--- src/rtl/signed_subtractor_pipe_if.sv ---
// Stream bundle for signed_subtractor_pipe: operand beat in (a, b) with
// valid/ready, and result beat out (out, ovf) with valid/ready.
// master = producer of operands / consumer of results (testbench, upstream PE)
// slave  = the subtractor pipeline itself
interface signed_subtractor_pipe_if #(
    parameter int IN1_WIDTH = 20,
    parameter int IN2_WIDTH = 32,
    parameter int OUT_WIDTH = 32
);
    logic                 in_valid;
    logic                 in_ready;
    logic [IN1_WIDTH-1:0] a;
    logic [IN2_WIDTH-1:0] b;
    logic                 out_valid;
    logic                 out_ready;
    logic [OUT_WIDTH-1:0] out;
    logic                 ovf;

    modport master (
        output in_valid, a, b, out_ready,
        input  in_ready, out_valid, out, ovf
    );

    modport slave (
        input  in_valid, a, b, out_ready,
        output in_ready, out_valid, out, ovf
    );
endinterface

--- src/rtl/signed_subtractor_pipe.sv ---
// Two-stage pipelined signed subtractor: out = a - b.
//   S1 registers sign-extended operands (W = max(IN1,IN2)+1 bits, so the
//   difference is exact); S2 registers the resized difference and an
//   overflow flag. Valid/ready stream with a global enable that freezes
//   every flop when low.
// Optional feature macro: SIGNED_SUB_SATURATE_EN
//   defined     -> out-of-range differences clamp to the OUT_WIDTH limits
//   not defined -> out-of-range differences wrap (low OUT_WIDTH bits)
//   In both builds ovf=1 marks an out-of-range beat.
module signed_subtractor_pipe #(
    parameter int IN1_WIDTH = 20,
    parameter int IN2_WIDTH = 32,
    parameter int OUT_WIDTH = 32
) (
    input  logic                     clk,
    input  logic                     reset,   // asynchronous, active-low
    input  logic                     enable,
    signed_subtractor_pipe_if.slave  bus
);
    localparam int W = ((IN1_WIDTH > IN2_WIDTH) ? IN1_WIDTH : IN2_WIDTH) + 1;

    // Pipeline state
    logic                 s1_valid_q, s1_valid_d;
    logic [W-1:0]         a_ext_q, a_ext_d;
    logic [W-1:0]         b_ext_q, b_ext_d;
    logic                 out_valid_q, out_valid_d;
    logic [OUT_WIDTH-1:0] out_q, out_d;
    logic                 ovf_q, ovf_d;

    // Handshake and datapath nets
    logic                 s2_adv_s;
    logic                 consume_s;
    logic                 accept_s;
    logic                 in_ready_s;
    logic [W-1:0]         diff_s;
    logic [OUT_WIDTH-1:0] res_s;
    logic                 res_ovf_s;

`ifdef SIGNED_SUB_SATURATE_EN
    // Clamp value for an out-of-range difference, chosen by its sign.
    function automatic logic [OUT_WIDTH-1:0] sat_value(input logic neg);
        logic [OUT_WIDTH-1:0] v;
        if (neg) begin
            v = {1'b1, {(OUT_WIDTH-1){1'b0}}};
        end else begin
            v = {1'b0, {(OUT_WIDTH-1){1'b1}}};
        end
        return v;
    endfunction
`endif

    // Advance/accept/consume decisions; everything is gated by enable, and
    // in_ready is also held low while reset is asserted.
    always_comb begin
        s2_adv_s   = enable & s1_valid_q & (~out_valid_q | bus.out_ready);
        consume_s  = enable & out_valid_q & bus.out_ready;
        in_ready_s = reset & enable & (~s1_valid_q | s2_adv_s);
        accept_s   = bus.in_valid & in_ready_s;
    end

    // Exact W-bit difference of the registered operands.
    assign diff_s = a_ext_q - b_ext_q;

    generate
        if (OUT_WIDTH >= W) begin : g_wide
            // Result always fits: sign-extend, never overflows.
            always_comb begin
                res_s     = OUT_WIDTH'($signed(diff_s));
                res_ovf_s = 1'b0;
            end
        end else begin : g_narrow
            // Bits that must all equal the result sign for d to fit.
            logic [W-OUT_WIDTH:0] top_s;
            assign top_s = diff_s[W-1:OUT_WIDTH-1];

            // Range check, then wrap or clamp the narrowed result.
            always_comb begin
                res_ovf_s = ~((&top_s) | ~(|top_s));
`ifdef SIGNED_SUB_SATURATE_EN
                if (res_ovf_s) begin
                    res_s = sat_value(diff_s[W-1]);
                end else begin
                    res_s = diff_s[OUT_WIDTH-1:0];
                end
`else
                res_s = diff_s[OUT_WIDTH-1:0];
`endif
            end
        end
    endgenerate

    // Next-state for both stages: S1 loads on accept and empties on advance;
    // the output stage loads on advance and empties on a bare consume.
    always_comb begin
        s1_valid_d  = s1_valid_q;
        a_ext_d     = a_ext_q;
        b_ext_d     = b_ext_q;
        out_valid_d = out_valid_q;
        out_d       = out_q;
        ovf_d       = ovf_q;

        if (accept_s) begin
            s1_valid_d = 1'b1;
            a_ext_d    = W'($signed(bus.a));
            b_ext_d    = W'($signed(bus.b));
        end else if (s2_adv_s) begin
            s1_valid_d = 1'b0;
        end else begin
            s1_valid_d = s1_valid_q;
        end

        if (s2_adv_s) begin
            out_valid_d = 1'b1;
            out_d       = res_s;
            ovf_d       = res_ovf_s;
        end else if (consume_s) begin
            out_valid_d = 1'b0;
        end else begin
            out_valid_d = out_valid_q;
        end
    end

    // Pipeline registers; reset discards every in-flight beat at once.
    always_ff @(posedge clk or negedge reset) begin
        if (!reset) begin
            s1_valid_q  <= 1'b0;
            a_ext_q     <= {W{1'b0}};
            b_ext_q     <= {W{1'b0}};
            out_valid_q <= 1'b0;
            out_q       <= {OUT_WIDTH{1'b0}};
            ovf_q       <= 1'b0;
        end else begin
            s1_valid_q  <= s1_valid_d;
            a_ext_q     <= a_ext_d;
            b_ext_q     <= b_ext_d;
            out_valid_q <= out_valid_d;
            out_q       <= out_d;
            ovf_q       <= ovf_d;
        end
    end

    assign bus.in_ready  = in_ready_s;
    assign bus.out_valid = out_valid_q;
    assign bus.out       = out_q;
    assign bus.ovf       = ovf_q;
endmodule

--- src/flat_wrapper.sv ---
// flat-port wrapper written by rule: the top's interface ports become plain ports
module signed_subtractor_pipe_flat 
#(
    parameter int IN1_WIDTH = 20,
    parameter int IN2_WIDTH = 32,
    parameter int OUT_WIDTH = 32
)
  (clk, reset, enable, bus_in_valid, bus_a, bus_b, bus_out_ready, bus_in_ready, bus_out_valid, bus_out, bus_ovf);
  signed_subtractor_pipe_if #(.IN1_WIDTH(IN1_WIDTH), .IN2_WIDTH(IN2_WIDTH), .OUT_WIDTH(OUT_WIDTH)) bus_i ();
  input  logic clk;
  input  logic reset;
  input  logic enable;
  input wire logic [$bits(bus_i.in_valid)-1:0] bus_in_valid;
  input wire logic [$bits(bus_i.a)-1:0] bus_a;
  input wire logic [$bits(bus_i.b)-1:0] bus_b;
  input wire logic [$bits(bus_i.out_ready)-1:0] bus_out_ready;
  output wire logic [$bits(bus_i.in_ready)-1:0] bus_in_ready;
  output wire logic [$bits(bus_i.out_valid)-1:0] bus_out_valid;
  output wire logic [$bits(bus_i.out)-1:0] bus_out;
  output wire logic [$bits(bus_i.ovf)-1:0] bus_ovf;
  assign bus_i.in_valid = bus_in_valid;
  assign bus_i.a = bus_a;
  assign bus_i.b = bus_b;
  assign bus_i.out_ready = bus_out_ready;
  assign bus_in_ready = bus_i.in_ready;
  assign bus_out_valid = bus_i.out_valid;
  assign bus_out = bus_i.out;
  assign bus_ovf = bus_i.ovf;
  signed_subtractor_pipe #(.IN1_WIDTH(IN1_WIDTH), .IN2_WIDTH(IN2_WIDTH), .OUT_WIDTH(OUT_WIDTH)) u_core (.clk(clk), .reset(reset), .enable(enable), .bus(bus_i));
endmodule
--- config.mk ---
export PLATFORM = asap7
export DESIGN_NAME = signed_subtractor_pipe_flat
export DESIGN_NICKNAME = d
export VERILOG_FILES = /design/src/rtl/signed_subtractor_pipe_if.sv /design/src/rtl/signed_subtractor_pipe.sv /design/src/flat_wrapper.sv
export SDC_FILE = /design/constraint.sdc
export NUM_CORES = 1
export LEC_CHECK = 0
export ABC_AREA = 1
export BUFFER_PORTS_ARGS = -buffer_cell BUFx2_ASAP7_75t_R
export CORE_ASPECT_RATIO = 0.9
export CORE_MARGIN = 2
export CORE_UTILIZATION = 45
export CORNER = BC
export DETAILED_ROUTE_END_ITERATION = 6
export PLACE_DENSITY = 0.74
export SLEW_MARGIN = 20
export SYNTH_ARGS = -nofsm -noshare
export SYNTH_HDL_FRONTEND = slang
export SYNTH_SLANG_ARGS = --single-unit
--- constraint.sdc ---
# times in ps, capacitances in fF
create_clock -name clk -period 640 [get_ports clk]
set_input_delay 192 -clock clk [delete_from_list [all_inputs] [get_ports clk]]
set_output_delay 192 -clock clk [all_outputs]
set_load 5 [all_outputs]
# Yosys cells after proc, flatten, opt, wreduce, memory -nomap -nowiden
# Index checks and enable logic that the tools add are counted.
[word_totals]
reg_bits = 87
output_inout_bits = 35
[classes]
addsub = 1
mux = 4
bitwise = 14
n_reduce_logical = 4
[op_table]
columns = ["operator", "n"]
rows = [
  ["subtractor 20 x 32 -> 33 bit", 1],
  ["AND 1 bit", 7],
  ["2-to-1 mux 1 bit", 4],
  ["NOT 1 bit", 4],
  ["nonzero test 2 bit", 2],
  ["bitwise OR 1 bit", 3],
  ["AND reduction 2 bit", 1],
  ["OR reduction 2 bit", 1],
]

# Depth between registers and ports, before layout
# Gate-level depths: netlist of run 1.
[logic_depth]
depth_word = 7
ltp_mapped = 14

# Least setup slack after synthesis of run 1
# OpenSTA, ideal clock, no wires.
[synth_timing]
path_kind = "input -> output"
startpoint = "in bus_out_ready"
endpoint = "out bus_in_ready"
arrival_ps = 304.3
required_time_ps = 448.0
slack_ps = 143.7
cell_stages = 5
path_buffers = 3
cell_sequence = "OA21x2 > BUFx2 > OA211x2 > BUFx2 > BUFx2"
[synth_between]
elab_chain_cells = 4
[synth_rtl]
columns = ["item", "line", "source"]
rows = [
  ["from (decl)", "flat_wrapper.sv:16", "input wire logic [$bits(bus_i.out_ready)-1:0] bus_out_ready;"],
  ["bitwise OR 1 bit", "signed_subtractor_pipe.sv:55", "s2_adv_s = enable & s1_valid_q & (~out_valid_q | bus.out_ready);"],
  ["AND 1 bit", "signed_subtractor_pipe.sv:55", ""],
  ["bitwise OR 1 bit", "signed_subtractor_pipe.sv:57", "in_ready_s = reset & enable & (~s1_valid_q | s2_adv_s);"],
  ["AND 1 bit", "signed_subtractor_pipe.sv:57", ""],
  ["to (decl)", "flat_wrapper.sv:17", "output wire logic [$bits(bus_i.in_ready)-1:0] bus_in_ready;"],
]
# Every way passes these cells.

# Final worst setup path of run 1
# Same ends and word-level chain as after synthesis.

==> run_results.csv, run 1 <==
group,metric,value,unit
global_routing,grtUsagem4,2.747,%
clocking,numClockSinks,87,
routing,wl_per_cell,1.817,um
die,io_pins,92,
worst_setup_path,cp_cell_sequence,"BUFx2 > OA21x2 > OA211x2 > BUFx2",
worst_setup_path,start_kind,"primary input",
clocking,cts_resized,0,
logic_synthesis,syn_inst,697,
global_routing,grt_overflow,0,
routing,wl_m4,200,um
routing,antenna_left,0,
cells_and_area,fin_area,103.3,um2
die,rows,49,
die,die_area,332.4,um2
die,core,197.2,um2
outcome,outcome,"finished, final reports clean",
timing,period_minus_slack,476.8,ps
clocking,cts_tree,"built",
cells_and_area,nets,917,
cells_and_area,antenna_cells,0,
worst_setup_path,end_kind,"primary output",
timing,period_share,74.50,%
logic_synthesis,synthDistinctLibCells,36,
worst_setup_path,r2r_end,"u_core.bus.ovf",
global_routing,grt_max_degree,88,
timing,rsz0062_at_grt,"no",
worst_setup_path,endpoint,"bus_in_ready",
cells_and_area,multiInputGateArea,50.08,um2
worst_setup_path,reg2reg_depth,11,
timing,finalSetupViolCount,0,
worst_setup_path,critPathKind,"in -> out",
timing,tightest_slew,216.8,ps
cells_and_area,area_growth,13.40,%
worst_setup_path,r2r-start,"u_core.a_ext_q[19]",
placement,placed_area,101.7,um2
timing,relSlewSlack,32.24,%
clocking,hold_buffers,0,
placement,dp_hpwl,1.424,mm
routing,route.detailed.drc,0,
logic_synthesis,ys_ff_latch,87,
worst_setup_path,crit_top_cell,"BUFx2",
pwr,powerDensity,11220,nW/um2
clocking,root_buffer,"BUFx4",
die,fp.dieW,19.00,um
routing,wl_m2,748,um
die,die_h,17.50,um
routing,vias,6018,
pwr,peakVddDrop,2848,uV
global_routing,grt.busiest_layer,"M2",
cells_and_area,fillCellCount,1142,
timing,drv_slew,0,
logic_synthesis,synthArstFlopShare,100.0,%
logic_synthesis,ys_seq_area_share,36.20,%
die,start_util,46.20,%
logic_synthesis,synth_flop_cell,"DFFASRHQNx1",
worst_setup_path,cp_max_fo,10,
routing,viasPerCell,6.282,
placement,io_buffers,91,
worst_setup_path,worstPathArrival,285,ps
global_routing,grtUsageTotal,6.388,%
cells_and_area,seq_area,32.98,um2
timing,max_freq,2097,MHz
routing,wirelength,1.741,mm
worst_setup_path,cp.depth,4,
worst_setup_path,crit_buf_inv,2,
clocking,clk_latency,49,ps
worst_setup_path,reg2reg_slack,263,ps
timing,fin_worst_skew,3.563,ps
global_routing,grt_use_m2,15.95,%
routing,first_iter_violations,173,
pwr,p_leak,52.42,nW
global_routing,grt_pass1_wl,2.751,mm
job,drv_cap,0,
clocking,clockBufferDepth,2,
timing,hold_violations,0,
cells_and_area,drive_above_1_share,25.23,%
worst_setup_path,cp-startpoint,"bus_out_ready",
logic_synthesis,syn_area_per_cell,0.1307,um2
timing,final.setup.tns,0,ps
global_routing,grt_pass1_vias,5477,
global_routing,grtUsagem3,10.93,%
clocking,cts_setup_buffers,0,
clocking,cts.htree.levels,3,
worst_setup_path,cp_slowest_stage_delay,31,ps
clocking,cts_buffers,9,
logic_synthesis,yosysWarnings,1,
worst_setup_path,crit_family,"compound AO/OA/AOI/OAI gates",
hold_path,min_path_type,"reg -> reg",
routing,wl_m3,726,um
logic_synthesis,synthesis.area,91.10,um2
placement,gp_congestion,0.5699,
routing,first_pass_iters,4,
worst_setup_path,slowest_stage,"OA211x2",
worst_setup_path,worstPathRequired,448,ps
clocking,clk_pin_slew,18,ps
[through the flow]
stage          total power [mW]  worst slack, ps  hold WS (ps)  utilization [%]  std cells
3_3_place_gp              1.037            164.8         38.19            51.56        945
2_1_floorplan            0.9420            143.7         36.88                -        783
6_report                  1.159            163.2         39.41            52.39        958
5_1_grt                   1.204            160.8         40.98            52.39        958
4_1_cts                   1.167            163.7         39.70            52.39        958
3_5_place_dp              1.042            164.5         39.57            51.56        945
[synth_stat cells, types with 2 or more instances]
cell         count  area share (%)
AND2x2          15             1.4
AND2x4           2            0.32
AND3x1          41             3.9
AO21x1          98             9.4
AOI21x1         27             3.5
BUFx12f          2            0.58
BUFx2           20             1.6
BUFx3            2            0.19
BUFx6f           5            0.80
DFFASRHQNx1     87              36
FAx1             2            0.45
INVx1          106             5.1
INVx2            6            0.38
MAJx2            3            0.43
NAND2x1         48             4.6
NAND2x2          5            0.80
NOR2x1          86             8.3
NOR2x2           8             1.3
NOR3x1           2            0.35
OA21x2          10             1.1
OAI21x1         43             5.5
OR2x2            2            0.19
XNOR2x1         10             1.9
XNOR2x2         19             3.3
XOR2x1           3            0.58
XOR2x2          35             6.2
[logic make-up (layout without fill, tap and decap cells)]
kind of cell | count (synthesis) | in the layout | share of synthesized area (%)
AO/OA/AOI/OAI | 181 | 181 | 19.97
other | 1 | 87 | 0.04802
XOR/XNOR | 67 | 67 | 12.00
adder cells (fa/ha/maj) | 5 | 5 | 0.8803
buffers and inverters | 142 | 219 | 8.771
flip-flops | 87 | 87 | 36.20
AND/OR/NAND/NOR | 214 | 214 | 22.12
[cell usage in the layout (no fill, tap or decap), types with 2 or more instances in the layout]
cell type,instances
XNOR2x1,10
BUFx2,92
AND3x1,41
OA21x2,10
NOR3x1,2
NAND2x1,48
BUFx4,9
BUFx12,2
BUFx3,2
FAx1,2
MAJx2,3
OR2x2,2
AND2x2,15
XOR2x2,35
OAI21x1,43
AOI21x1,27
DFFASRHQNx1,87
INVx1,106
NOR2x2,8
XNOR2x2,19
XOR2x1,3
NOR2x1,86
AND2x4,2
TIEHIx1,87
INVx2,6
NAND2x2,5
AO21x1,98
[worst min-delay path by stage]
| stage | startpoint | endpoint | depth (start not counted) |
|---|---|---|---|
| after floorplan | u_core.bus.out[18] | u_core.bus.out[18] | 1 |
| after global placement | u_core.bus.out[18] | u_core.bus.out[18] | 1 |
| after detailed placement | u_core.bus.out[18] | u_core.bus.out[18] | 1 |
| after CTS | u_core.bus.out[18] | u_core.bus.out[18] | 1 |
| after global routing | u_core.bus.out[18] | u_core.bus.out[18] | 1 |
| final | u_core.bus.out[18] | u_core.bus.out[18] | 1 |
[per-layer routing]
metal,vias to the layer above,share of wire [%]
M5,0,3.7
M2,3270,43
M1,2396,-
M4,54,11
M3,298,42
M6,0,0
M7,-,0
[where the power goes]
group          internal, mW  switching, mW  total, mW
Sequential            0.269         0.0608      0.330
Clock                0.0636         0.0642      0.128
Combinational         0.315          0.386      0.701
[state kept, by name (all words and copies together), names as in the netlist]
register and count:
u_core.a_ext_q 20, u_core.b_ext_q 32, u_core.bus.out 32, u_core.bus.out_valid 1, u_core.bus.ovf 1, u_core.s1_valid_q 1
[area by class of cell]
| cell class | instances | area share [%] |
|---|---|---|
| Clock buffer | 13 | 1.581 |
| Inverter | 112 | 4.827 |
| Multi-Input combinational cell | 467 | 48.48 |
| Sequential cell | 87 | 31.93 |
| Tap cell | 98 | 2.766 |
| Tie cell | 87 | 3.684 |
| Timing Repair Buffer | 94 | 6.733 |
Power figures use the tool's default switching activity.
==> inputs of run 2 (changes only) <==
clock period = 450 ps   (was 640 ps; I/O delays follow)
==> run 2 against run 1 <==
Effect of this change: final area rose by 0.25%; utilization is 0.13 points higher; via count is 1.1% lower; power is 41% higher; highest routed layer unchanged.
==> run_results.csv, run 2 (same netlist as run 1, synthesis figures left out) <==
group,metric,value,unit
outcome,outcome,"finished, final reports clean",
routing,antenna_left,0,
placement,gp_congestion,0.5501,
routing,first_iter_violations,142,
pwr,p_leak,52.62,nW
clocking,clk_latency,50,ps
worst_setup_path,r2r_end,"u_core.bus.ovf",
hold_path,min_path_type,"reg -> reg",
timing,drv_slew,0,
clocking,cts_setup_buffers,0,
routing,first_pass_iters,3,
cells_and_area,final_common_cell,"INVx1",
routing,wl_m2,763,um
timing,period_share,79.98,%
worst_setup_path,r2r-start,"u_core.a_ext_q[19]",
global_routing,grt_max_degree,88,
worst_setup_path,end_kind,"primary output",
worst_setup_path,cp_slowest_stage_delay,29,ps
die,rows,49,
die,fp.dieW,19.00,um
timing,fin_worst_skew,3.916,ps
die,io_pins,92,
timing,rsz0062_at_grt,"no",
routing,vias,5951,
cells_and_area,area_growth,13.68,%
routing,viasPerCell,6.173,
worst_setup_path,reg2reg_slack,114,ps
pwr,powerDensity,15830,nW/um2
worst_setup_path,crit_top_cell,"BUFx2",
cells_and_area,nets,920,
placement,io_buffers,91,
worst_setup_path,slowest_stage,"OA211x2",
worst_setup_path,start_kind,"primary input",
placement,dp_hpwl,1.466,mm
worst_setup_path,cp-startpoint,"bus_out_ready",
timing,hold_violations,0,
worst_setup_path,endpoint,"bus_in_ready",
timing,relSlewSlack,53.03,%
global_routing,grt_pass1_wl,2.835,mm
cells_and_area,drive_above_1_share,25.75,%
clocking,root_buffer,"BUFx4",
routing,wl_per_cell,1.859,um
die,start_util,46.20,%
clocking,cts_resized,0,
clocking,hold_buffers,0,
clocking,cts_buffers,9,
global_routing,grt_overflow,0,
worst_setup_path,cp_max_fo,10,
cells_and_area,antenna_cells,0,
worst_setup_path,crit_family,"compound AO/OA/AOI/OAI gates",
worst_setup_path,cp_cell_sequence,"BUFx2 > OA21x2 > OA211x2 > BUFx2",
global_routing,grt_pass1_vias,5593,
timing,period_minus_slack,359.9,ps
clocking,numClockSinks,87,
timing,final.setup.tns,0,ps
timing,finalSetupViolCount,0,
routing,route.detailed.drc,0,
routing,wl_m3,773,um
pwr,power.total,1.639,mW
clocking,clockBufferDepth,2,
job,drv_cap,0,
global_routing,grtUsageTotal,6.627,%
cells_and_area,final_cell_mix,"INVx1, AO21x1, BUFx2",
routing,wl_m4,194,um
worst_setup_path,crit_buf_inv,2,
timing,tightest_slew,150.3,ps
die,core,197.2,um2
worst_setup_path,worstPathRequired,315,ps
worst_setup_path,critPathKind,"in -> out",
pwr,peakVddDrop,4086,uV
die,die_area,332.4,um2
worst_setup_path,worstPathArrival,225,ps
worst_setup_path,cp.depth,4,
clocking,clk_pin_slew,22,ps
worst_setup_path,reg2reg_depth,11,
clocking,cts.htree.levels,3,
die,die_h,17.50,um
clocking,cts_tree,"built",
timing,max_freq,2779,MHz
routing,wirelength,1.792,mm
run 2: report_power, final:
part           internal (mW)  switching (mW)  leakage [nW]
Clock                 0.0671           0.108          1.24
Sequential             0.382          0.0840          9.97
Combinational          0.446           0.551          41.4
run 2: worst reg2reg max path: stages (launching register included):
cell,delay [ps]
DFFASRHQNx1,68
BUFx3,37
XOR2x2,41
NOR2x2,12
INVx1,9
OA21x2,18
OAI21x1,10
AO21x1,21
FAx1,49
XNOR2x2,28
AND3x1,18
AO21x1,12
run 2: per-stage QoR:
step / worst slack (ps) / util (%) / instance area (um2) / hold WS, ps / instances
2_1_floorplan: 67.73 / - / 94.86 / 36.88 / 783
3_3_place_gp: 90.29 / 51.69 / 101.9 / 38.85 / 948
3_5_place_dp: 90.55 / 51.69 / 101.9 / 39.04 / 948
4_1_cts: 89.94 / 52.52 / 103.6 / 39.16 / 964
5_1_grt: 86.90 / 52.52 / 103.6 / 40.47 / 964
6_report: 90.10 / 52.52 / 103.6 / 39.23 / 964
run 2: worst min-delay path by stage:
stage	depth (start not counted)	slack, ps	end	startpoint
after detailed placement	1	39	u_core.bus.out[18]	u_core.bus.out[18]
after floorplan	1	37	u_core.bus.out[18]	u_core.bus.out[18]
after global routing	1	40	u_core.bus.out[18]	u_core.bus.out[18]
final	1	39	u_core.bus.out[18]	u_core.bus.out[18]
after CTS	1	39	u_core.bus.out[18]	u_core.bus.out[18]
after global placement	1	39	u_core.bus.out[18]	u_core.bus.out[18]
run 2: layer usage:
layer  part of all wire (%)  vias up  GRT usage (%)
M7                        0        -              0
M1                        -     2408              -
M3                       43      285          11.81
M4                       11       59          2.585
M5                      3.4        0          1.878
M6                        0        0              0
M2                       43     3199          16.33
run 2: cell type report:
cell class,instances,area (um2)
Clock buffer,10,1.094
Clock inverter,6,0.5395
Fill cell,1120,93.62
Inverter,112,4.986
Multi-Input combinational cell,467,50.08
Sequential cell,87,32.98
Tap cell,98,2.858
Tie cell,87,3.805
Timing Repair Buffer,97,7.217
